This run uses the IHP SG13G2 PDK with a modified .lib file. The gates' delay, capacitance and power values were changed, so the results differ from those of the original IHP SG13G2. The other PDK files (.lef, .gds, wire RC) are unchanged.

--- src/rtl/motion_update_broadcast_arbiter.sv ---
// Round-robin merge of motion-update requesters onto the shared position broadcast bus,
// sequencing one pass: enable high while broadcasting, then a swap wait, then a done pulse.
module motion_update_broadcast_arbiter #(
    parameter int unsigned DATA_WIDTH    = 32,
    parameter int unsigned CELL_ID_WIDTH = 4,
    parameter int unsigned NUM_REQ       = 4,
    parameter int unsigned SWAP_WAIT     = 3,
    parameter int unsigned CNT_WIDTH     = 16
) (
    input  logic                                 clk,
    input  logic                                 rst,
    input  logic                                 start,
    input  logic [NUM_REQ-1:0]                   req_valid,
    input  logic [NUM_REQ*3*DATA_WIDTH-1:0]      req_data,
    input  logic [NUM_REQ*3*CELL_ID_WIDTH-1:0]   req_dst_cell,
    input  logic [NUM_REQ-1:0]                   req_done,
    output logic [NUM_REQ-1:0]                   req_ready,
    output logic                                 motion_update_enable,
    output logic [3*DATA_WIDTH-1:0]              out_data,
    output logic [3*CELL_ID_WIDTH-1:0]           out_data_dst_cell,
    output logic                                 out_data_valid,
    output logic                                 busy,
    output logic                                 done,
    output logic [CNT_WIDTH-1:0]                 beat_count
);

    localparam int unsigned DW = 3 * DATA_WIDTH;
    localparam int unsigned CW = 3 * CELL_ID_WIDTH;
    localparam int unsigned PW = (NUM_REQ > 1) ? $clog2(NUM_REQ) : 1;
    localparam int unsigned SW = (SWAP_WAIT > 1) ? $clog2(SWAP_WAIT) : 1;

    typedef enum logic [1:0] {
        S_IDLE,
        S_BROADCAST,
        S_SWAP,
        S_DONE
    } state_t;

    state_t               r_state;
    state_t               w_state_next;
    logic [PW-1:0]        r_rr_ptr;
    logic [NUM_REQ-1:0]   r_done_flags;
    logic [SW-1:0]        r_swap_cnt;
    logic [DW-1:0]        r_out_data;
    logic [CW-1:0]        r_out_dst;
    logic                 r_out_valid;
    logic [CNT_WIDTH-1:0] r_beat_count;

    logic [PW-1:0]        w_idx;
    logic [PW-1:0]        w_sel;
    logic                 w_found;
    logic [NUM_REQ-1:0]   w_grant;
    logic [DW-1:0]        w_grant_data;
    logic [CW-1:0]        w_grant_dst;
    logic                 w_xfer;
    logic                 w_exit;

    // Search starts one past the last winner so every requester gets a turn.
    always_comb begin
        w_idx        = '0;
        w_sel        = '0;
        w_found      = 1'b0;
        w_grant      = '0;
        w_grant_data = '0;
        w_grant_dst  = '0;
        for (int unsigned k = 1; k <= NUM_REQ; k++) begin
            w_idx = PW'((32'(r_rr_ptr) + k) % NUM_REQ);
            if (!w_found && req_valid[w_idx]) begin
                w_found = 1'b1;
                w_sel   = w_idx;
            end
        end
        for (int unsigned i = 0; i < NUM_REQ; i++) begin
            if (w_found && (w_sel == PW'(i))) begin
                w_grant[i]   = 1'b1;
                w_grant_data = req_data[i*DW +: DW];
                w_grant_dst  = req_dst_cell[i*CW +: CW];
            end
        end
    end

    assign w_xfer = (r_state == S_BROADCAST) && w_found;
    assign w_exit = (&(r_done_flags | req_done)) && !(|req_valid);

    always_ff @(posedge clk) begin
        if (rst) begin
            r_state <= S_IDLE;
        end else begin
            r_state <= w_state_next;
        end
    end

    always_comb begin
        w_state_next         = r_state;
        req_ready            = '0;
        motion_update_enable = 1'b0;
        busy                 = 1'b1;
        done                 = 1'b0;
        case (r_state)
            S_IDLE: begin
                busy = 1'b0;
                if (start) begin
                    w_state_next = S_BROADCAST;
                end
            end
            S_BROADCAST: begin
                motion_update_enable = 1'b1;
                req_ready            = w_grant;
                if (w_exit) begin
                    w_state_next = S_SWAP;
                end
            end
            S_SWAP: begin
                if (r_swap_cnt == SW'(SWAP_WAIT - 1)) begin
                    w_state_next = S_DONE;
                end
            end
            S_DONE: begin
                done         = 1'b1;
                w_state_next = S_IDLE;
            end
            default: w_state_next = S_IDLE;
        endcase
    end

    // Exit requires no req_valid, so a transfer never coincides with leaving BROADCAST.
    always_ff @(posedge clk) begin
        if (rst) begin
            r_rr_ptr     <= PW'(NUM_REQ - 1);
            r_done_flags <= '0;
            r_swap_cnt   <= '0;
            r_out_valid  <= 1'b0;
            r_out_data   <= '0;
            r_out_dst    <= '0;
            r_beat_count <= '0;
        end else begin
            r_out_valid <= 1'b0;
            r_out_data  <= '0;
            r_out_dst   <= '0;
            case (r_state)
                S_IDLE: begin
                    if (start) begin
                        r_done_flags <= '0;
                        r_beat_count <= '0;
                    end
                end
                S_BROADCAST: begin
                    r_done_flags <= r_done_flags | req_done;
                    r_swap_cnt   <= '0;
                    if (w_xfer) begin
                        r_rr_ptr    <= w_sel;
                        r_out_valid <= 1'b1;
                        r_out_data  <= w_grant_data;
                        r_out_dst   <= w_grant_dst;
                        if (r_beat_count != '1) begin
                            r_beat_count <= r_beat_count + 1'b1;
                        end
                    end
                end
                S_SWAP: begin
                    r_swap_cnt <= r_swap_cnt + 1'b1;
                end
                default: ;
            endcase
        end
    end

    assign out_data          = r_out_data;
    assign out_data_dst_cell = r_out_dst;
    assign out_data_valid    = r_out_valid;
    assign beat_count        = r_beat_count;

endmodule

--- config.mk ---
export PLATFORM = ihp-sg13g2
export DESIGN_NAME = motion_update_broadcast_arbiter
export DESIGN_NICKNAME = d
export VERILOG_FILES = /design/src/rtl/motion_update_broadcast_arbiter.sv
export SDC_FILE = /design/constraint.sdc
export NUM_CORES = 1
export LEC_CHECK = 0
export BUFFER_PORTS_ARGS = -buffer_cell sg13g2_buf_4
export CAP_MARGIN = 10
export CORE_ASPECT_RATIO = 0.5
export CORE_MARGIN = 24
export CORE_UTILIZATION = 46
export CTS_CLUSTER_DIAMETER = 200
export CTS_CLUSTER_SIZE = 7
export DETAILED_ROUTE_END_ITERATION = 8
export LIB_FILES = /design/modified/sg13g2_stdcell_typ_1p20V_25C.lib
export PLACE_DENSITY = 0.93
export SYNTH_ARGS = -nofsm -noshare
export SYNTH_HDL_FRONTEND = slang
export SYNTH_SLANG_ARGS = --single-unit
--- constraint.sdc ---
create_clock -name clk -period 2.5 [get_ports clk]
set_clock_uncertainty 0.05 [all_clocks]
set_input_delay 0.375 -clock clk [delete_from_list [all_inputs] [get_ports clk]]
set_output_delay 0.375 -clock clk [all_outputs]
set_load 0.005 [all_outputs]
--- ihp-sg13g2_excerpts/config.mk ---
# From ihp-sg13g2/config.mk (excerpt)
# The design's config.mk overrides what is set with ?=.
export DONT_USE_CELLS += \
sg13g2_lgcp_1 \
sg13g2_sighold \
sg13g2_slgcp_1 \
sg13g2_dfrbp_2
export MIN_ROUTING_LAYER    ?= Metal2
export MAX_ROUTING_LAYER    ?= Metal5
--- ihp-sg13g2_excerpts/tech.lef ---
# From ihp-sg13g2/lef/sg13g2_tech.lef (excerpt)
LAYER Metal1
  TYPE ROUTING ;
  DIRECTION HORIZONTAL ;
  PITCH 0.42 ;
  WIDTH 0.16 ;
END Metal1
LAYER Metal2
  TYPE ROUTING ;
  DIRECTION VERTICAL ;
  PITCH 0.48 ;
  WIDTH 0.20 ;
END Metal2
LAYER Metal3
  TYPE ROUTING ;
  DIRECTION HORIZONTAL ;
  PITCH 0.42 ;
  WIDTH 0.20 ;
END Metal3
LAYER Metal4
  TYPE ROUTING ;
  DIRECTION VERTICAL ;
  PITCH 0.48 ;
  WIDTH 0.20 ;
END Metal4
LAYER Metal5
  TYPE ROUTING ;
  DIRECTION HORIZONTAL ;
  PITCH 0.42 ;
  WIDTH 0.20 ;
END Metal5
# From ihp-sg13g2/lef/sg13g2_stdcell.lef (excerpt)
SITE CoreSite
  CLASS CORE ;
  SIZE 0.48 BY 3.78 ;
END CoreSite
--- ihp-sg13g2_excerpts/setRC.tcl ---
# From ihp-sg13g2/setRC.tcl (excerpt)
# Resistance in kohm and capacitance in pF, per um of wire. Final timing uses extracted values instead.
set_layer_rc -layer Metal2 -resistance 2.53519E-03 -capacitance 1.69121E-04
set_layer_rc -layer Metal3 -resistance 1.54329E-03 -capacitance 1.82832E-04
set_layer_rc -layer Metal4 -resistance 6.31424E-04 -capacitance 1.66454E-04
set_layer_rc -layer Metal5 -resistance 6.84051E-04 -capacitance 8.57431E-05
set_wire_rc -signal -resistance 2.07259E-03 -capacitance 1.73072E-04
set_wire_rc -clock -resistance 2.48603E-03 -capacitance 1.44812E-04
--- ihp-sg13g2_excerpts/modified/cells.lib ---
/* modified .lib: these are not the original PDK's values */
/* An excerpt, not the whole library; the values are the modified ones that the flow read. Cells:
   for some kinds of gate, the type with the most total area after synthesis (run 1). Some cells of
   the worst setup path after synthesis (run 1) are included. Some of that path's arcs have their
   delay table, with only the index points near the path's slews and loads. Of an arc's conditions,
   only those that set its delay on the path are kept. Further tables are examples, with their first
   few index points only. Everything else is left out. */
/* /design/modified/sg13g2_stdcell_typ_1p20V_25C.lib (modified) */
library (sg13g2_stdcell_typ_1p20V_25C) {
  delay_model : table_lookup;
  capacitive_load_unit (1,pf);
  leakage_power_unit : "1pW";
  time_unit : "1ns";
  voltage_unit : "1V";
  nom_voltage : 1.2;
  power_lut_template (POWER_7x7ds1) {
    variable_1 : input_transition_time;
    variable_2 : total_output_net_capacitance;
  }
  lu_table_template (TIMING_DELAY_7x7ds1) {
    variable_1 : input_net_transition;
    variable_2 : total_output_net_capacitance;
  }
  power_lut_template (passive_POWER_7x1ds1) {
    variable_1 : input_transition_time;
  }
  cell (sg13g2_a21oi_1) {
    area : 9.072;
    cell_leakage_power : 98.4502;
    pin (Y) {
      direction : "output";
      function : "!((A1*A2)+B1)";
      max_capacitance : 0.3;
      timing () {
        related_pin : "B1";
        timing_sense : negative_unate;
        timing_type : combinational;
        when : "(A1 * !A2)";
        cell_rise (TIMING_DELAY_7x7ds1) {
          index_1 ("0.0186, 0.0966, 0.174");
          index_2 ("0.001, 0.0234");
          values ( \
            "0.0535447, 0.215237", \
            "0.0864838, 0.257874", \
            "0.106556, 0.298535" \
          );
        }
      }
    }
    pin (A1) {
      direction : "input";
      capacitance : 0.00244128;
      rise_capacitance : 0.0024186;
      fall_capacitance : 0.00246396;
    }
    pin (A2) {
      direction : "input";
      capacitance : 0.00247009;
      rise_capacitance : 0.00250761;
      fall_capacitance : 0.00243256;
    }
    pin (B1) {
      direction : "input";
      capacitance : 0.00233141;
      rise_capacitance : 0.00238853;
      fall_capacitance : 0.00227431;
    }
  }
  cell (sg13g2_and2_1) {
    area : 9.072;
    cell_leakage_power : 121.097;
    pin (X) {
      direction : "output";
      function : "(A*B)";
      max_capacitance : 0.3;
      timing () {
        related_pin : "B";
        timing_sense : positive_unate;
        timing_type : combinational;
        cell_fall (TIMING_DELAY_7x7ds1) {
          index_1 ("0.0186, 0.0966");
          index_2 ("0.001, 0.0234, 0.039");
          values ( \
            "0.0970828, 0.186385, 0.241768", \
            "0.153838, 0.244927, 0.300538" \
          );
        }
      }
      internal_power () {
        related_pin : "B";
        rise_power (POWER_7x7ds1) {
          index_1 ("0.0186, 0.0966, 0.174");
          index_2 ("0.001, 0.0234");
          values ( \
            "0.00651595, 0.00685155", \
            "0.00631038, 0.0066108", \
            "0.00627293, 0.00652335" \
          );
        }
      }
    }
    pin (A) {
      direction : "input";
      capacitance : 0.00203405;
      rise_capacitance : 0.0020355;
      fall_capacitance : 0.00203259;
    }
    pin (B) {
      direction : "input";
      capacitance : 0.0020289;
      rise_capacitance : 0.0020716;
      fall_capacitance : 0.00198619;
    }
  }
  cell (sg13g2_buf_2) {
    area : 9.072;
    pin (X) {
      direction : "output";
      function : "A";
      max_capacitance : 0.6;
      timing () {
        related_pin : "A";
        timing_sense : positive_unate;
        timing_type : combinational;
        cell_rise (TIMING_DELAY_7x7ds1) {
          index_1 ("0.0186, 0.0966");
          index_2 ("0.001, 0.0468");
          values ( \
            "0.0768136, 0.172897", \
            "0.128107, 0.225671" \
          );
        }
      }
    }
    pin (A) {
      direction : "input";
      capacitance : 0.0021216;
      rise_capacitance : 0.00215703;
      fall_capacitance : 0.00208617;
    }
  }
  cell (sg13g2_buf_4) {
    area : 14.5152;
    pin (X) {
      direction : "output";
      function : "A";
      max_capacitance : 1.2;
      timing () {
        related_pin : "A";
        timing_sense : positive_unate;
        timing_type : combinational;
        cell_rise (TIMING_DELAY_7x7ds1) {
          index_1 ("0.0186, 0.0966, 0.174, 0.3294");
          index_2 ("0.001, 0.0936, 0.156");
          values ( \
            "0.0970819, 0.200667, 0.260977", \
            "0.15421, 0.259415, 0.319411", \
            "0.194635, 0.303228, 0.362992", \
            "0.254842, 0.370786, 0.429039" \
          );
        }
      }
    }
    pin (A) {
      direction : "input";
      capacitance : 0.00299874;
      rise_capacitance : 0.00312595;
      fall_capacitance : 0.00287154;
    }
  }
  cell (sg13g2_buf_8) {
    area : 23.5872;
    cell_leakage_power : 900.497;
    pin (X) {
      direction : "output";
      function : "A";
      max_capacitance : 2.4;
    }
    pin (A) {
      direction : "input";
      capacitance : 0.00693828;
      rise_capacitance : 0.00705417;
      fall_capacitance : 0.0068224;
    }
  }
  cell (sg13g2_dfrbpq_1) {
    area : 48.9888;
    cell_leakage_power : 827.036;
    pin (Q) {
      direction : "output";
      function : "IQ";
      max_capacitance : 0.3;
      timing () {
        related_pin : "CLK";
        timing_sense : non_unate;
        timing_type : rising_edge;
        cell_rise (TIMING_DELAY_7x7ds1) {
          index_1 ("0.0186, 0.0966");
          index_2 ("0.001, 0.0234, 0.039");
          values ( \
            "0.203206, 0.288023, 0.344334", \
            "0.252048, 0.337613, 0.394074" \
          );
        }
      }
    }
    pin (CLK) {
      direction : "input";
      capacitance : 0.00296356;
      rise_capacitance : 0.0031772;
      fall_capacitance : 0.0027143;
      internal_power () {
        rise_power (passive_POWER_7x1ds1) {
          index_1 ("0.0186, 0.0966, 0.174");
          values ( \
            "0.00839557, 0.00810198, 0.00812204" \
          );
        }
      }
    }
    pin (D) {
      direction : "input";
      capacitance : 0.00151899;
      rise_capacitance : 0.0015082;
      fall_capacitance : 0.0015298;
    }
    pin (RESET_B) {
      direction : "input";
      capacitance : 0.00544273;
      rise_capacitance : 0.00545335;
      fall_capacitance : 0.00543387;
    }
    ff (IQ,IQN) {
      clear : "RESET_B'";
      clocked_on : "CLK";
      next_state : "D";
    }
  }
  cell (sg13g2_inv_1) {
    area : 5.4432;
    cell_leakage_power : 66.7834;
    pin (Y) {
      direction : "output";
      function : "!(A)";
      max_capacitance : 0.3;
      timing () {
        related_pin : "A";
        timing_sense : negative_unate;
        timing_type : combinational;
        cell_rise (TIMING_DELAY_7x7ds1) {
          index_1 ("0.0186, 0.0966, 0.174");
          index_2 ("0.001, 0.0234, 0.039");
          values ( \
            "0.0220042, 0.0908397, 0.137107", \
            "0.0426217, 0.136296, 0.184406", \
            "0.0529215, 0.172302, 0.226024" \
          );
        }
      }
    }
    pin (A) {
      direction : "input";
      capacitance : 0.00306817;
      rise_capacitance : 0.00312354;
      fall_capacitance : 0.00301281;
    }
  }
  cell (sg13g2_mux4_1) {
    area : 38.1024;
    cell_leakage_power : 413.828;
    pin (X) {
      direction : "output";
      function : "(A0*(!S0*!S1))+(A1*(S0*!S1))+(A2*(!S0*S1))+(A3*(S0*S1))";
      max_capacitance : 0.3;
      timing () {
        related_pin : "S0";
        timing_sense : negative_unate;
        timing_type : combinational;
        when : "(A2 * !A3 * S1)";
        cell_fall (TIMING_DELAY_7x7ds1) {
          index_1 ("0.0186, 0.0966, 0.174");
          index_2 ("0.001, 0.0234, 0.039");
          values ( \
            "0.282511, 0.39988, 0.458207", \
            "0.339921, 0.457085, 0.515569", \
            "0.376543, 0.49358, 0.551429" \
          );
        }
      }
      internal_power () {
        related_pin : "S1";
        rise_power (POWER_7x7ds1) {
          index_1 ("0.0186, 0.0966, 0.174");
          index_2 ("0.001, 0.0234, 0.039");
          values ( \
            "0.0050568, 0.00526026, 0.00529133", \
            "0.00525631, 0.00550274, 0.00551893", \
            "0.00544124, 0.00562763, 0.00567659" \
          );
        }
      }
    }
    pin (A0) {
      direction : "input";
      capacitance : 0.00308846;
      rise_capacitance : 0.00313673;
      fall_capacitance : 0.0030402;
    }
    pin (A1) {
      direction : "input";
      capacitance : 0.00306331;
      rise_capacitance : 0.00310861;
      fall_capacitance : 0.00301802;
    }
    pin (A2) {
      direction : "input";
      capacitance : 0.00308697;
      rise_capacitance : 0.00313331;
      fall_capacitance : 0.00304062;
    }
    pin (A3) {
      direction : "input";
      capacitance : 0.00315552;
      rise_capacitance : 0.00320056;
      fall_capacitance : 0.00311046;
    }
    pin (S0) {
      direction : "input";
      capacitance : 0.00915615;
      rise_capacitance : 0.010912;
      fall_capacitance : 0.00740026;
    }
    pin (S1) {
      direction : "input";
      capacitance : 0.00557004;
      rise_capacitance : 0.00563136;
      fall_capacitance : 0.00550871;
    }
  }
  cell (sg13g2_nand2_1) {
    area : 7.2576;
    cell_leakage_power : 113.744;
    pin (Y) {
      direction : "output";
      function : "!(A*B)";
      max_capacitance : 0.3;
      timing () {
        related_pin : "A";
        timing_sense : negative_unate;
        timing_type : combinational;
        cell_rise (TIMING_DELAY_7x7ds1) {
          index_1 ("0.0186, 0.0966");
          index_2 ("0.001, 0.0234");
          values ( \
            "0.0322596, 0.123342", \
            "0.062062, 0.183908" \
          );
        }
      }
    }
    pin (A) {
      direction : "input";
      capacitance : 0.00314566;
      rise_capacitance : 0.00319113;
      fall_capacitance : 0.0031002;
    }
    pin (B) {
      direction : "input";
      capacitance : 0.00324615;
      rise_capacitance : 0.00337467;
      fall_capacitance : 0.00311762;
    }
  }
  cell (sg13g2_nor3_1) {
    area : 9.072;
    cell_leakage_power : 159.741;
    pin (Y) {
      direction : "output";
      function : "!(A+B+C)";
      max_capacitance : 0.3;
      timing () {
        related_pin : "A";
        timing_sense : negative_unate;
        timing_type : combinational;
        cell_rise (TIMING_DELAY_7x7ds1) {
          index_1 ("0.0186, 0.0966");
          index_2 ("0.001, 0.0234");
          values ( \
            "0.0798373, 0.286626", \
            "0.106434, 0.315103" \
          );
        }
      }
    }
    pin (A) {
      direction : "input";
      capacitance : 0.00331208;
      rise_capacitance : 0.00326714;
      fall_capacitance : 0.003357;
    }
    pin (B) {
      direction : "input";
      capacitance : 0.00332449;
      rise_capacitance : 0.00331392;
      fall_capacitance : 0.00333507;
    }
    pin (C) {
      direction : "input";
      capacitance : 0.00318864;
      rise_capacitance : 0.0032738;
      fall_capacitance : 0.00310347;
    }
  }
  cell (sg13g2_o21ai_1) {
    area : 9.072;
    cell_leakage_power : 162.099;
    pin (Y) {
      direction : "output";
      function : "!((A1+A2)*B1)";
      max_capacitance : 0.3;
      timing () {
        related_pin : "B1";
        timing_sense : negative_unate;
        timing_type : combinational;
        when : "(!A1 * A2)";
        cell_fall (TIMING_DELAY_7x7ds1) {
          index_1 ("0.0186, 0.0966");
          index_2 ("0.001, 0.0234");
          values ( \
            "0.0396923, 0.163047", \
            "0.0667143, 0.214376" \
          );
        }
      }
    }
    pin (A1) {
      direction : "input";
      capacitance : 0.00306811;
      rise_capacitance : 0.0031524;
      fall_capacitance : 0.00298382;
    }
    pin (A2) {
      direction : "input";
      capacitance : 0.00303995;
      rise_capacitance : 0.00321006;
      fall_capacitance : 0.00286983;
    }
    pin (B1) {
      direction : "input";
      capacitance : 0.00292076;
      rise_capacitance : 0.00300265;
      fall_capacitance : 0.00283887;
    }
  }
  cell (sg13g2_or2_1) {
    area : 9.072;
    cell_leakage_power : 159.704;
    pin (X) {
      direction : "output";
      function : "(A+B)";
      max_capacitance : 0.3;
      timing () {
        related_pin : "A";
        timing_sense : positive_unate;
        timing_type : combinational;
        cell_rise (TIMING_DELAY_7x7ds1) {
          index_1 ("0.0186, 0.0966");
          index_2 ("0.001, 0.0234, 0.039");
          values ( \
            "0.108224, 0.234895, 0.318286", \
            "0.179578, 0.307254, 0.390747" \
          );
        }
      }
    }
    pin (A) {
      direction : "input";
      capacitance : 0.00264156;
      rise_capacitance : 0.00263145;
      fall_capacitance : 0.00265166;
    }
    pin (B) {
      direction : "input";
      capacitance : 0.00245792;
      rise_capacitance : 0.00251339;
      fall_capacitance : 0.00240244;
    }
  }
  cell (sg13g2_tiehi) {
    area : 7.2576;
    cell_leakage_power : 101.035;
    pin (L_HI) {
      direction : "output";
      function : "1";
    }
  }
  cell (sg13g2_xnor2_1) {
    area : 14.5152;
    cell_leakage_power : 245.406;
    pin (Y) {
      direction : "output";
      function : "!(A^B)";
      max_capacitance : 0.3;
      timing () {
        related_pin : "A";
        timing_sense : non_unate;
        timing_type : combinational;
        cell_rise (TIMING_DELAY_7x7ds1) {
          index_1 ("0.0186, 0.0966");
          index_2 ("0.001, 0.0234, 0.039");
          values ( \
            "0.0805062, 0.275894, 0.408994", \
            "0.121268, 0.323503, 0.457141" \
          );
        }
      }
    }
    pin (A) {
      direction : "input";
      capacitance : 0.00674615;
      rise_capacitance : 0.00678598;
      fall_capacitance : 0.00670632;
    }
    pin (B) {
      direction : "input";
      capacitance : 0.00610597;
      rise_capacitance : 0.00613153;
      fall_capacitance : 0.00608041;
    }
  }
}
(results with the modified .lib)
# Word-level counts from Yosys, hierarchy flattened
# Cells that the tools add are included.
dict set report totals {
  in_bits 443
  elab_cells 103
  regBits 135
  out_inout_bits 132
}
dict set report op_classes {
  n_bitwise 3
  n_eq_ne 13
  n_mux 44
  addsub 6
  magnitude_cmp 4
  n_reduce_logical 25
}
# op n
set op_table {}
lappend op_table {{$mux 96} 4}
lappend op_table {{$mux 12} 4}
lappend op_table {{$mux 16} 3}
lappend op_table {{$pmux 16 s2} 1}
lappend op_table {{$add 16x1->16 const B} 1}
lappend op_table {{$mux 1} 16}
lappend op_table {{$ne 16x16->1 const B} 1}
lappend op_table {{$mux 2} 7}
lappend op_table {{$lt 2x3->1 const B} 4}
lappend op_table {{$eq 2x2->1 const B} 5}
lappend op_table {{$logic_and 1x1->1} 9}
lappend op_table {{$bmux 1 s2} 4}
lappend op_table {{$mux 4} 2}
lappend op_table {{$ne 2x2->1 const B} 4}
lappend op_table {{$pmux 2 s4} 1}
lappend op_table {{$pmux 4 s2} 1}
lappend op_table {{$reduce_and 4->1} 2}
lappend op_table {{$add 2x1->2 const B} 3}
lappend op_table {{$add 2x2->2 const B} 2}
lappend op_table {{$eq 2x1->1 const B} 2}
lappend op_table {{$logic_not 1->1} 4}
lappend op_table {{$logic_not 2->1} 2}
lappend op_table {{$or 4x4->4} 1}
lappend op_table {{$pmux 2 s2} 1}
lappend op_table {{other kinds (8)} 11}

# Longest topological paths before layout
# Gate-level depths: netlist (run 1).
dict set report depth {
  depth_word 19
  mapped_depth 9
  depth_no_buf 5
}

# Least setup slack after synthesis (run 1)
# OpenSTA, ideal clock, no wires.
dict set report synth_path {
  path_type {input-to-reg}
  start {input port req_valid[3]}
  end {register r_out_data[18] (netlist: out_data[18])}
  stages 8
  n_path_buf 3
  setup_ps 158
  t_required_ps 2292
  t_arrival_ps 1826
  path_slack_ps 467
  cell_sequence {buf_2 or2_1 o21ai_1 a21oi_1 buf_4 buf_4 mux4_1 and2_1}
}
dict set report synth_between {
  elab_chain_cells 18
  word_cells_on_any_way 37
  classes_between {eq/ne: 3; mux: 20; bitwise: 1; reduce/logical: 13}
}
# element line
set synth_lines {}
lappend synth_lines {{start, declared} 13} ;# input logic [NUM_REQ-1:0] req_valid,
lappend synth_lines {{$bmux 1 s2} 68} ;# if (!w_found && req_valid[w_idx]) begin
lappend synth_lines {{$mux 1 (not written as such)} 68}
lappend synth_lines {{$mux 1} 68}
lappend synth_lines {{$logic_not 1->1} 68}
lappend synth_lines {{$logic_and 1x1->1} 68}
lappend synth_lines {{$mux 1} 68}
lappend synth_lines {{$logic_not 1->1} 68}
lappend synth_lines {{$logic_and 1x1->1} 68}
lappend synth_lines {{$mux 1} 68}
lappend synth_lines {{$logic_not 1->1} 68}
lappend synth_lines {{$logic_and 1x1->1} 68}
lappend synth_lines {{$mux 2} 68}
lappend synth_lines {{$logic_not 2->1} 74} ;# if (w_found && (w_sel == PW'(i))) begin
lappend synth_lines {{$logic_and 1x1->1} 74}
lappend synth_lines {{$mux 96 (4 in a row)} 74}
lappend synth_lines {{end signal, assigned} 153} ;# r_out_data <= w_grant_data;
lappend synth_lines {{end, declared} 44} ;# logic [DW-1:0] r_out_data;
# Several ways; a longest one is shown, not always the timed one. The select of a mux whose other input is x is not followed.
# A chain may end at the register's enable or synchronous reset.

# Final worst setup path (run 1)
dict set report layout_path {
  start {input port req_valid[1]}
  end {output port req_ready[2]}
}
dict set report layout_between {
  elab_chain_cells 16
  word_cells_on_any_way 26
  classes_between {eq/ne: 1; mux: 18; reduce/logical: 7}
}
# element line
set layout_lines {}
lappend layout_lines {{$bmux 1 s2} 68}
lappend layout_lines {{$mux 1 (not written as such)} 68}
lappend layout_lines {{$mux 1} 68}
lappend layout_lines {{$logic_not 1->1} 68}
lappend layout_lines {{$logic_and 1x1->1} 68}
lappend layout_lines {{$mux 1} 68}
lappend layout_lines {{$logic_not 1->1} 68}
lappend layout_lines {{$logic_and 1x1->1} 68}
lappend layout_lines {{$mux 1} 68}
lappend layout_lines {{$logic_not 1->1} 68}
lappend layout_lines {{$logic_and 1x1->1} 68}
lappend layout_lines {{$mux 2} 68}
lappend layout_lines {{$eq 2x2->1} 74}
lappend layout_lines {{$logic_and 1x1->1 (*)} 74}
lappend layout_lines {{$mux 1 (*)} 74}
lappend layout_lines {{$mux 4 (*)} 99} ;# case (r_state)
lappend layout_lines {{end, declared} 17} ;# output logic [NUM_REQ-1:0] req_ready,
# Mark *: on every way between the ends. The rest lies on a longest branch, timed or not. The select of a mux whose other input is x is not followed.

# Cells and area after synthesis (run 1), for the excerpt's cell types
# lib_cell n area_um2
set synth_cell_usage {}
lappend synth_cell_usage {dfrbpq_1 135 6613.5}
lappend synth_cell_usage {mux4_1 108 4115.1}
lappend synth_cell_usage {and2_1 218 1977.7}
lappend synth_cell_usage {buf_8 11 259.5}
lappend synth_cell_usage {buf_2 27 244.9}
lappend synth_cell_usage {buf_4 15 217.7}
lappend synth_cell_usage {a21oi_1 22 199.6}
lappend synth_cell_usage {nand2_1 23 166.9}
lappend synth_cell_usage {o21ai_1 18 163.3}
lappend synth_cell_usage {nor3_1 14 127.0}
lappend synth_cell_usage {inv_1 13 70.8}
lappend synth_cell_usage {or2_1 4 36.3}
lappend synth_cell_usage {xnor2_1 1 14.5}
lappend synth_cell_usage {tiehi 1 7.3}
lappend synth_cell_usage {{types not in the excerpt (26)} 115 1366.2}
lappend synth_cell_usage {{all cells} 725 15580.2}

# Worst setup path after synthesis (run 1), arc by arc
# OpenSTA, ideal clock, no wires.
dict set report synth_launch {
  path_type {input-to-reg}
  port_arrival_ns 0.3750
}
# lib_cell pins edge_in_out input_transition_ns output_load_pF cell_delay_ns
set synth_arcs {}
lappend synth_arcs {buf_2 A->X rise->rise 0.0000 0.0208 0.1059}
lappend synth_arcs {or2_1 A->X rise->rise 0.0724 0.0030 0.1688}
lappend synth_arcs {o21ai_1 B1->Y rise->fall 0.0482 0.0044 0.0698}
lappend synth_arcs {a21oi_1 B1->Y fall->rise 0.0701 0.0031 0.0912}
lappend synth_arcs {buf_4 A->X rise->rise 0.0742 0.0748 0.2214}
lappend synth_arcs {buf_4 A->X rise->rise 0.1233 0.1091 0.2894}
lappend synth_arcs {mux4_1 S0->X rise->fall 0.1690 0.0020 0.3793}
lappend synth_arcs {and2_1 B->X fall->fall 0.0538 0.0015 0.1249}
dict set report synth_path_end {
  t_arrival_ns 1.8257
  t_required_ns 2.2923
  path_slack_ns 0.4666
}

(results with the modified .lib)
==> results of run 1 <==
## state kept, by name, indices dropped and copies added, names as in the netlist
register	cells
r_swap_cnt	2
beat_count	16
r_done_flags	4
out_data	96
r_state	2
out_data_dst_cell	12
r_rr_ptr	2
out_data_valid	1
## layer usage
metal | vias to the layer above | track usage (%) | share of wire, %
Metal5 | - | 0 | 0.018
Metal4 | 3 | 0.602 | 5.8
Metal3 | 516 | 19.2 | 33
Metal2 | 4519 | 45.3 | 61
Metal1 | 4307 | - | -
## power by group through the flow
stage               sequential [uW]  combinational [uW]  clock [uW]
global placement               2370                1410           0
global route                   2350                1590        3300
detailed placement             2370                1460           0
floorplan                      2360                 692           0
finish                         2350                1510        3180
CTS                            2350                1480        3190
## what timing repair did
item / in CTS / in global routing
endpoints found under the hold margin: 0 / 0
resized for setup: 5 / 10
setup buffers: 3 / 4
pin swaps: 0 / 1
endpoints found under the setup margin: 4 / 23
## Yosys cell counts (all sizes together) (4+ instances only)
cell      n
and2    218
dfrbpq  135
mux4    108
buf      77
a21oi    27
nand2    24
o21ai    18
nor2     17
inv      15
nor3     14
nand3    13
nand2b   11
a221oi    8
nand4     6
nor2b     6
nor4      6
or2       4
## kinds of logic (layout without fill, tap and decap cells)
family / after synthesis / in the layout / synth area share (%)
other: 1 / 135 / 0.0466
buffers and inverters: 92 / 776 / 7.59
muxes: 110 / 110 / 26.7
and+or+nand+nor: 329 / 329 / 19.3
AOI/OAI and AO/OA: 57 / 57 / 3.85
DFF: 135 / 135 / 42.4
xor gates and xnor gates: 1 / 1 / 0.0932
## worst min path at each step
stage,slack [ns],endpoint,start,depth (start not counted)
after floorplan,0.34,r_done_flags[0],r_done_flags[0],2
after global placement,0.35,r_done_flags[0],r_done_flags[0],2
after detailed placement,0.37,r_done_flags[3],r_done_flags[3],2
after CTS,0.04,beat_count[11],rst,2
after global routing,0.03,beat_count[11],rst,2
final,0.08,beat_count[11],rst,2
## layout make-up
class	instances	area [sq um]	area share, %
repair buffers	705	9420	35.5
multi-input cells	497	7790	29.4
inverters	15	96.2	0.363
flip-flops and latches	135	6620	25.0
tie cells	135	980	3.70
clock buffers	56	1610	6.06
## through the flow
step / total power (uW) / hold WS [ns] / util, % / TNS (ns)
final: 7040 / 0.0794 / 81.7 / 0
after floorplan: 3050 / 0.336 / - / 0
after global routing: 7230 / 0.0344 / 81.7 / -0.0810
after CTS: 7010 / 0.0450 / 81.4 / 0
after global placement: 3780 / 0.352 / 76.3 / 0
after detailed placement: 3830 / 0.369 / 76.3 / -0.0452
==> impl_metrics.yaml, run 1 <==
status:
  status: "complete, but fails checks"
  violations: "fanout limit"
grt:
  grt_max_degree: 17
  gr-total-overflow: 0
  track_usage_pct: 15.5
  antenna_found_initial: 0
  grt_pass1_vias: 9159
  grt_pass1_wl_um: 89900
cts:
  cts_hold_buf: 0
  cts_sinks: 135
  cts_tree: "done"
  htree_num_levels: 5
  clock_latency_ns: 0.49
  cts-root-buf: "buf_8"
  cts.clk_slew.worst_paths_ns: 0.03
  numCtsBuffers: 49
  clock_path_buffers: 3
drt:
  vias_per_cell: 6.06
  wl_metal3_um: 22700
  first_pass_iters: 5
  wl_per_cell_um: 44.1
  antenna_left: 0
  dr_wl_metal4_um: 3950
  metal2_length_um: 41300
  vias: 9345
  drt_wl_total_um: 68000
  drtIter0Drc: 821
  drc: 0
layout:
  layout_common_cells: "581 x buf_4, 218 x and2_1, 135 x tiehi"
  layout_commonest_cell: "buf_4"
  synthToLayoutAreaGrowth_pct: 70.1
  n_fill_cell: 1146
  drive_above_1_share_pct: 44.8
  finalNonFillerCells: 1543
  nNetsFinal: 1981
  diodes: 0
  final_area_sq_um: 26500
power:
  p_per_area_nw_per_um2: 266
  power_frac_seq_pct: 33.4
  sw_frac_of_total_pct: 19.5
  intPower_uw: 5670
  p_sw_uw: 1370
  ir_worst_vdd_v: 0.00533
  power_frac_clock_pct: 45.1
  power_frac_comb_pct: 21.5
  p_leak_uw: 0.971
placement:
  post-dp-hpwl_um: 58700
  placed_cell_area_sq_um: 24800
  pre_cts_ws_ns: -0.0392
  portBuffers: 574
  place_inst: 1480
  gp_routability_congestion: 0.608
floorplan:
  fp.dieArea_sq_um: 54900
  io_pins: 575
  initial_core_util_pct: 48.0
  num_tap_cells: 0
  rows: 33
  die_w_um: 308
  fp.coreArea_sq_um: 32500
  die_h_um: 178
worst_setup_path:
  cp.required_ns: 2.08
  slowest_stage: "or4_1"
  regToRegSetupSlack_ns: 0.09
  crit_path_start_kind: "input port"
  slowest_delay_ns: 0.54
  cp-endpoint: "req_ready[2]"
  cp.depth: 8
  worstSetupEndpointType: "output port"
  ff2ff_path_depth: 9
  crit_family: "buffers and inverters"
  reg2reg_from: "r_rr_ptr[0]"
  path_buf_inv: 5
  critPathArrivalTime_ns: 2.01
  startpoint: "req_valid[1]"
  cp_max_fo: 8
  path_class: "input port to output port"
  path_cells: "buf_4, or4_1, buf_2, nand2b_1, buf_2, buf_1, nor3_1, buf_4"
  r2r-end: "out_data[32]"
synth:
  synth_cell_types: 40
  synth-seq-area-share_pct: 42.4
  syn_area_per_cell_sq_um: 21.5
  ys_top_cells_by_area: "dfrbpq_1 42%, mux4_1 26%, and2_1 13%"
  yosysTopAreaCell: "dfrbpq_1"
  synth_cells: 725
  ys.flop_type: "dfrbpq_1"
  syn_area_sq_um: 15600
  synth.ff_latch_count: 135
  synth_top_cell_area_share_pct: 42.4
  synth-warning-count: 1
sta:
  setup_viol: 0
  report.final.slew_viol_count: 0
  worst_pin_slew_ns: 0.375
  fmax_ghz: 0.410
  hold_viol: 0
  relSlewSlack_pct: 85.0
  worst_slack_ns: 0.0637
  drv_fanout: 1
  period_minus_slack_ns: 2.44
  period_share_pct: 97.5
job:
  cap_viol_max_count: 0
worst_hold_path:
  hp-class: "input port to register"
Note: power is estimated with default switching activity, not from simulation.
==> run 2: changes to the inputs <==
==> constraint.sdc (replaced) <==
create_clock -name clk -period 2.4 [get_ports clk]
set_clock_uncertainty 0.05 [all_clocks]
set_input_delay 0.12 -clock clk [delete_from_list [all_inputs] [get_ports clk]]
set_output_delay 0.12 -clock clk [all_outputs]
set_load 0.005 [all_outputs]
(results with the modified .lib)
==> run 2 against run 1 <==
Net effect:
- the run still ends with fanout limit unresolved
- setup slack better by 0.059 ns
- total power up 3.6%
- count of clock-buffer cells in the layout unchanged
- non-clock buffer count down 12
- cell count down 0.78%
- via count down 2.5%
- largest cell class unchanged
- highest routed layer unchanged
==> impl_metrics.yaml, run 2 (synthesis results as in run 1) <==
status:
  status: "complete, but fails checks"
  violations: "fanout limit"
worst_setup_path:
  ff2ff_path_depth: 7
  path_cells: "nand2b_1, a21o_1, nand3_1, buf_2, buf_2, nor3_1, buf_4"
  crit_path_start_kind: "register"
  cp.depth: 7
  path_class: "register to output port"
  crit_path_frequent_cell: "buf_2"
  cp.required_ns: 2.23
  critPathArrivalTime_ns: 2.11
  worstSetupEndpointType: "output port"
  cp_max_fo: 7
  regToRegSetupSlack_ns: 0.13
  path_buf_inv: 3
  slowest_delay_ns: 0.27
  crit_family: "buffers and inverters"
  slowest_stage: "buf_2"
grt:
  grt_max_degree: 17
  grt_pass1_vias: 9133
  antenna_found_initial: 0
  track_usage_pct: 15.3
  grt_pass1_wl_um: 88800
  gr-total-overflow: 0
job:
  cap_viol_max_count: 0
sta:
  report.final.slew_viol_count: 0
  period_share_pct: 94.9
  setup_viol: 0
  worst_pin_slew_ns: 0.435
  hold_viol: 0
  period_minus_slack_ns: 2.28
  drv_fanout: 1
  fin_setup_tns_ns: 0
  fmax_ghz: 0.439
  relSlewSlack_pct: 82.7
layout:
  diodes: 0
  final_core_util_pct: 81.3
  nNetsFinal: 1969
  layout_commonest_cell: "buf_4"
  finalNonFillerCells: 1531
  layout_common_cells: "582 x buf_4, 218 x and2_1, 135 x dfrbpq_1, 135 x tiehi, 108 x mux4_1"
  largest_reg_flops: 96
  register_area_sq_um: 6610
  multi_input_area_sq_um: 7780
  n_fill_cell: 1176
  drive_above_1_share_pct: 44.2
  synthToLayoutAreaGrowth_pct: 69.4
floorplan:
  num_tap_cells: 0
  io_pins: 575
  die_h_um: 178
  rows: 33
  die_w_um: 308
  fp.dieArea_sq_um: 54900
  fp.coreArea_sq_um: 32500
  initial_core_util_pct: 48.0
power:
  p_per_area_nw_per_um2: 276
  sw_frac_of_total_pct: 19.4
  total_power_uw: 7290
  power_frac_seq_pct: 33.5
  ir_worst_vdd_v: 0.00581
  power_frac_comb_pct: 21.1
  p_leak_uw: 0.973
  intPower_uw: 5880
  power_frac_clock_pct: 45.4
  p_sw_uw: 1410
drt:
  vias_per_cell: 5.95
  first_pass_iters: 5
  drt_wl_total_um: 65800
  wl_per_cell_um: 43.0
  drc: 0
  vias: 9116
  antenna_left: 0
  drtIter0Drc: 821
cts:
  htree_num_levels: 5
  cts_sinks: 135
  numCtsBuffers: 49
  clock_path_buffers: 3
  cts-root-buf: "buf_8"
  cts.clk_slew.worst_paths_ns: 0.04
  cts_tree: "done"
  clock_latency_ns: 0.49
worst_hold_path:
  hp-class: "input port to register"
  min_path_cells: 3
placement:
  post-dp-hpwl_um: 57400
  portBuffers: 574
  gp_routability_congestion: 0.597
  place_inst: 1466
## run 2: cell count changes in the layout (fill, tap and decap cells not counted), sizes merged
cell         change
dlygate4sd3      +6
buf             -18
## run 2: path summary, 6_finish.rpt
| path | startpoint | end |
|---|---|---|
| hold / removal | req_data[371] | out_data[83] |
| hold reg to reg | r_done_flags[0] | r_done_flags[0] |
| setup reg to reg | r_rr_ptr[0] | out_data[11] |
| setup / recovery | r_rr_ptr[0] | req_ready[0] |
## run 2: cell type report
cell class | count | area share (%)
sequential | 135 | 25.1
multi-input combinational | 497 | 29.5
tie | 135 | 3.71
clock buffer | 56 | 6.08
timing repair buffer | 693 | 35.3
inverter | 15 | 0.364
## run 2: worst reg2reg max path, stage delays in order (launching register included)
cell and delay, ns:
dfrbpq_1 0.25, nand2b_1 0.16, a21o_1 0.16, nand3_1 0.12, buf_2 0.29, buf_1 0.45
mux4_1 0.48, and2_1 0.16
## run 2: metal layers
metal   track usage [%]  up-vias  share of wire (%)  wire [um]
Metal5                0        -              0.021         14
Metal4            0.452        2                5.3       3490
Metal3             19.1      462                 34      22100
Metal2             44.5     4372                 61      40100
Metal1                -     4280                  -          -
## run 2: metrics by stage
stage / area [sq um] / hold WS, ns / worst slack (ns)
final: 26400 / 0.0731 / 0.123
after global routing: 26400 / 0.0336 / -0.0245
after CTS: 26400 / 0.0385 / 0.0700
after detailed placement: 24600 / 0.311 / 0.124
after global placement: 24600 / 0.300 / 0.144
after floorplan: 16600 / 0.225 / 0.443
## run 2: power by group through the flow
stage,combinational [uW],sequential (uW),clock (uW)
floorplan,720,2460,0
global placement,1470,2460,0
detailed placement,1500,2470,0
CTS,1520,2440,3320
global route,1620,2450,3440
finish,1540,2440,3310
## run 2: timing repair
item,CTS,global route
hold buffers,6,0
setup buffers,0,3
endpoints found under the hold margin,12,0
setup endpoints to repair,0,35
resized for setup,0,4
==> run 3: changes to the inputs <==
ABC_AREA = 1   (was not set)
CORE_UTILIZATION = 43   (was 46)
PLACE_DENSITY = 0.94   (was 0.93)
TNS_END_PERCENT = 30   (was not set)
(results with the modified .lib)
==> run 3 against run 2 <==
Net effect:
- the run now fails in 4_1_cts
- area after synthesis decreased by 19%
- synthesized cell count grew 3.9%
==> impl_metrics.yaml, run 3 <==
floorplan:
  die_w_um: 290
  initial_core_util_pct: 44.5
  rows: 31
  die_h_um: 169
  io_pins: 575
placement:
  post-dp-hpwl_um: 54200
  portBuffers: 574
  gp_routability_congestion: 0.610
synth:
  synth-seq-area-share_pct: 52.4
  synth_top_cell_area_share_pct: 52.4
  yosysTopAreaCell: "dfrbpq_1"
  ys_top_cells_by_area: "dfrbpq_1 52%, a22oi_1 19%, a21oi_1 8.4%"
  synth_cell_types: 31
  synth_cells: 753
  synth-warning-count: 1
  synth_common_cells: "220 x a22oi_1, 135 x dfrbpq_1, 117 x a21oi_1, 63 x nor2_1, 51 x nor3_1"
  ys.flop_type: "dfrbpq_1"
  synth.ff_latch_count: 135
  syn_area_sq_um: 12600
  synth_most_common_cell: "a22oi_1"
  syn_area_per_cell_sq_um: 16.8
cts:
  clock_path_buffers: 3
  postCtsSetupRepairBufs: 10
  htree_num_levels: 5
  cts-root-buf: "buf_8"
  cts_sinks: 135
  numCtsBuffers: 49
  cts_resized: 97
  cts_hold_buf: 321
status:
  tool.error: "[ERROR DPL-0038] Utilization greater than 100%, impossible to legalize"
  status: "stopped before the end"
  failed_stage: "4_1_cts"
## run 3: metrics by stage
| step | std cells | TNS [ns] | setup WS, ns | cell area (sq um) | hold WS, ns |
|---|---|---|---|---|---|
| floorplan | 887 | 0 | 0.261 | 13600 | 0.253 |
| global placement | 1537 | -0.0202 | -0.0202 | 22300 | 0.289 |
| detailed placement | 1537 | -15.70 | -0.347 | 22300 | 0.295 |
## run 3: cells by family after synthesis
logic type	after synthesis	synth area share, %
AOI/OAI and AO/OA	340	27.7
and+or+nand+nor	160	11.3
DFF	135	52.4
buffers and inverters	116	8.46
xor gates and xnor gates	1	0.115
other	1	0.0576
==> run 4: changes to the inputs <==
CORE_ASPECT_RATIO = not set   (was 0.5)
CORE_UTILIZATION = 40   (was 43)
CTS_CLUSTER_DIAMETER = not set   (was 200)
CTS_CLUSTER_SIZE = not set   (was 7)
PLACE_DENSITY = not set   (was 0.94)
PLACE_DENSITY_LB_ADDON = 0.15   (was not set)
(results with the modified .lib)
==> run 4 against run 3 <==
Net effect:
- the flow stops in 5_1_grt
- synthesized cell count unchanged
- area after synthesis unchanged
==> impl_metrics.yaml, run 4 <==
status:
  status: "stopped before the end"
  failed_stage: "5_1_grt"
  tool.error: "[ERROR DPL-0038] Utilization greater than 100%, impossible to legalize"
synth:
  synth_cells: 753
  synth.ff_latch_count: 135
  synth_compound_area_share_pct: 27.7
  synth-warning-count: 1
  synth-seq-area-share_pct: 52.4
  synth_common_cells: "220 x a22oi_1, 135 x dfrbpq_1, 117 x a21oi_1, 63 x nor2_1, 51 x nor3_1"
  synth_top_cell_area_share_pct: 52.4
  synth_cell_types: 31
  syn_area_sq_um: 12600
  ys_top_cells_by_area: "dfrbpq_1 52%, a22oi_1 19%, a21oi_1 8.4%"
  synth_comb_area_leader: "compound AO/OA/AOI/OAI gates"
  synth.area.mux_share_pct: 0
  ys.flop_type: "dfrbpq_1"
  synth_most_common_cell: "a22oi_1"
  synth_xor_area_share_pct: 0.115
  synth-simple-area-share_pct: 11.3
  yosysTopAreaCell: "dfrbpq_1"
  syn_area_per_cell_sq_um: 16.8
cts:
  htree_num_levels: 5
  numCtsBuffers: 49
  cts-root-buf: "buf_8"
  clock_path_buffers: 3
  cts_sinks: 135
floorplan:
  die_w_um: 226
  io_pins: 575
  rows: 46
  die_h_um: 226
  initial_core_util_pct: 40.9
placement:
  gp_routability_congestion: 0.672
  post-dp-hpwl_um: 50200
  portBuffers: 574
sta:
  postGrtWorstEndpoint: "beat_count[13]$_SDFFE_PP0P_/D"
  worstEpCategory: "sequential cell input"
grt:
  grt_max_degree: 17
## run 4: cell counts after synthesis
No cell type changed its count.
## run 4: repair_timing
item | CTS
hold buffers | 319
pin swaps | 4
hold endpoints to repair | 121
gates resized for setup | 44
setup buffers | 3
setup endpoints to repair | 111
## run 4: stage by stage
stage	instance area, sq um	instances	hold slack, ns	utilization, %	worst slack (ns)
3_5_place_dp	22200	1533	0.317	71.9	-0.293
2_1_floorplan	13600	887	0.253	-	0.261
4_1_cts	29300	1911	-0.144	94.8	-0.0833
3_3_place_gp	22200	1530	0.310	71.8	-0.0153
## run 4: cell families after synthesis
kind of cell | Yosys count
AOI/OAI and AO/OA | 340
and+or+nand+nor | 160
DFF | 135
buffers and inverters | 116
xor gates and xnor gates | 1
other | 1
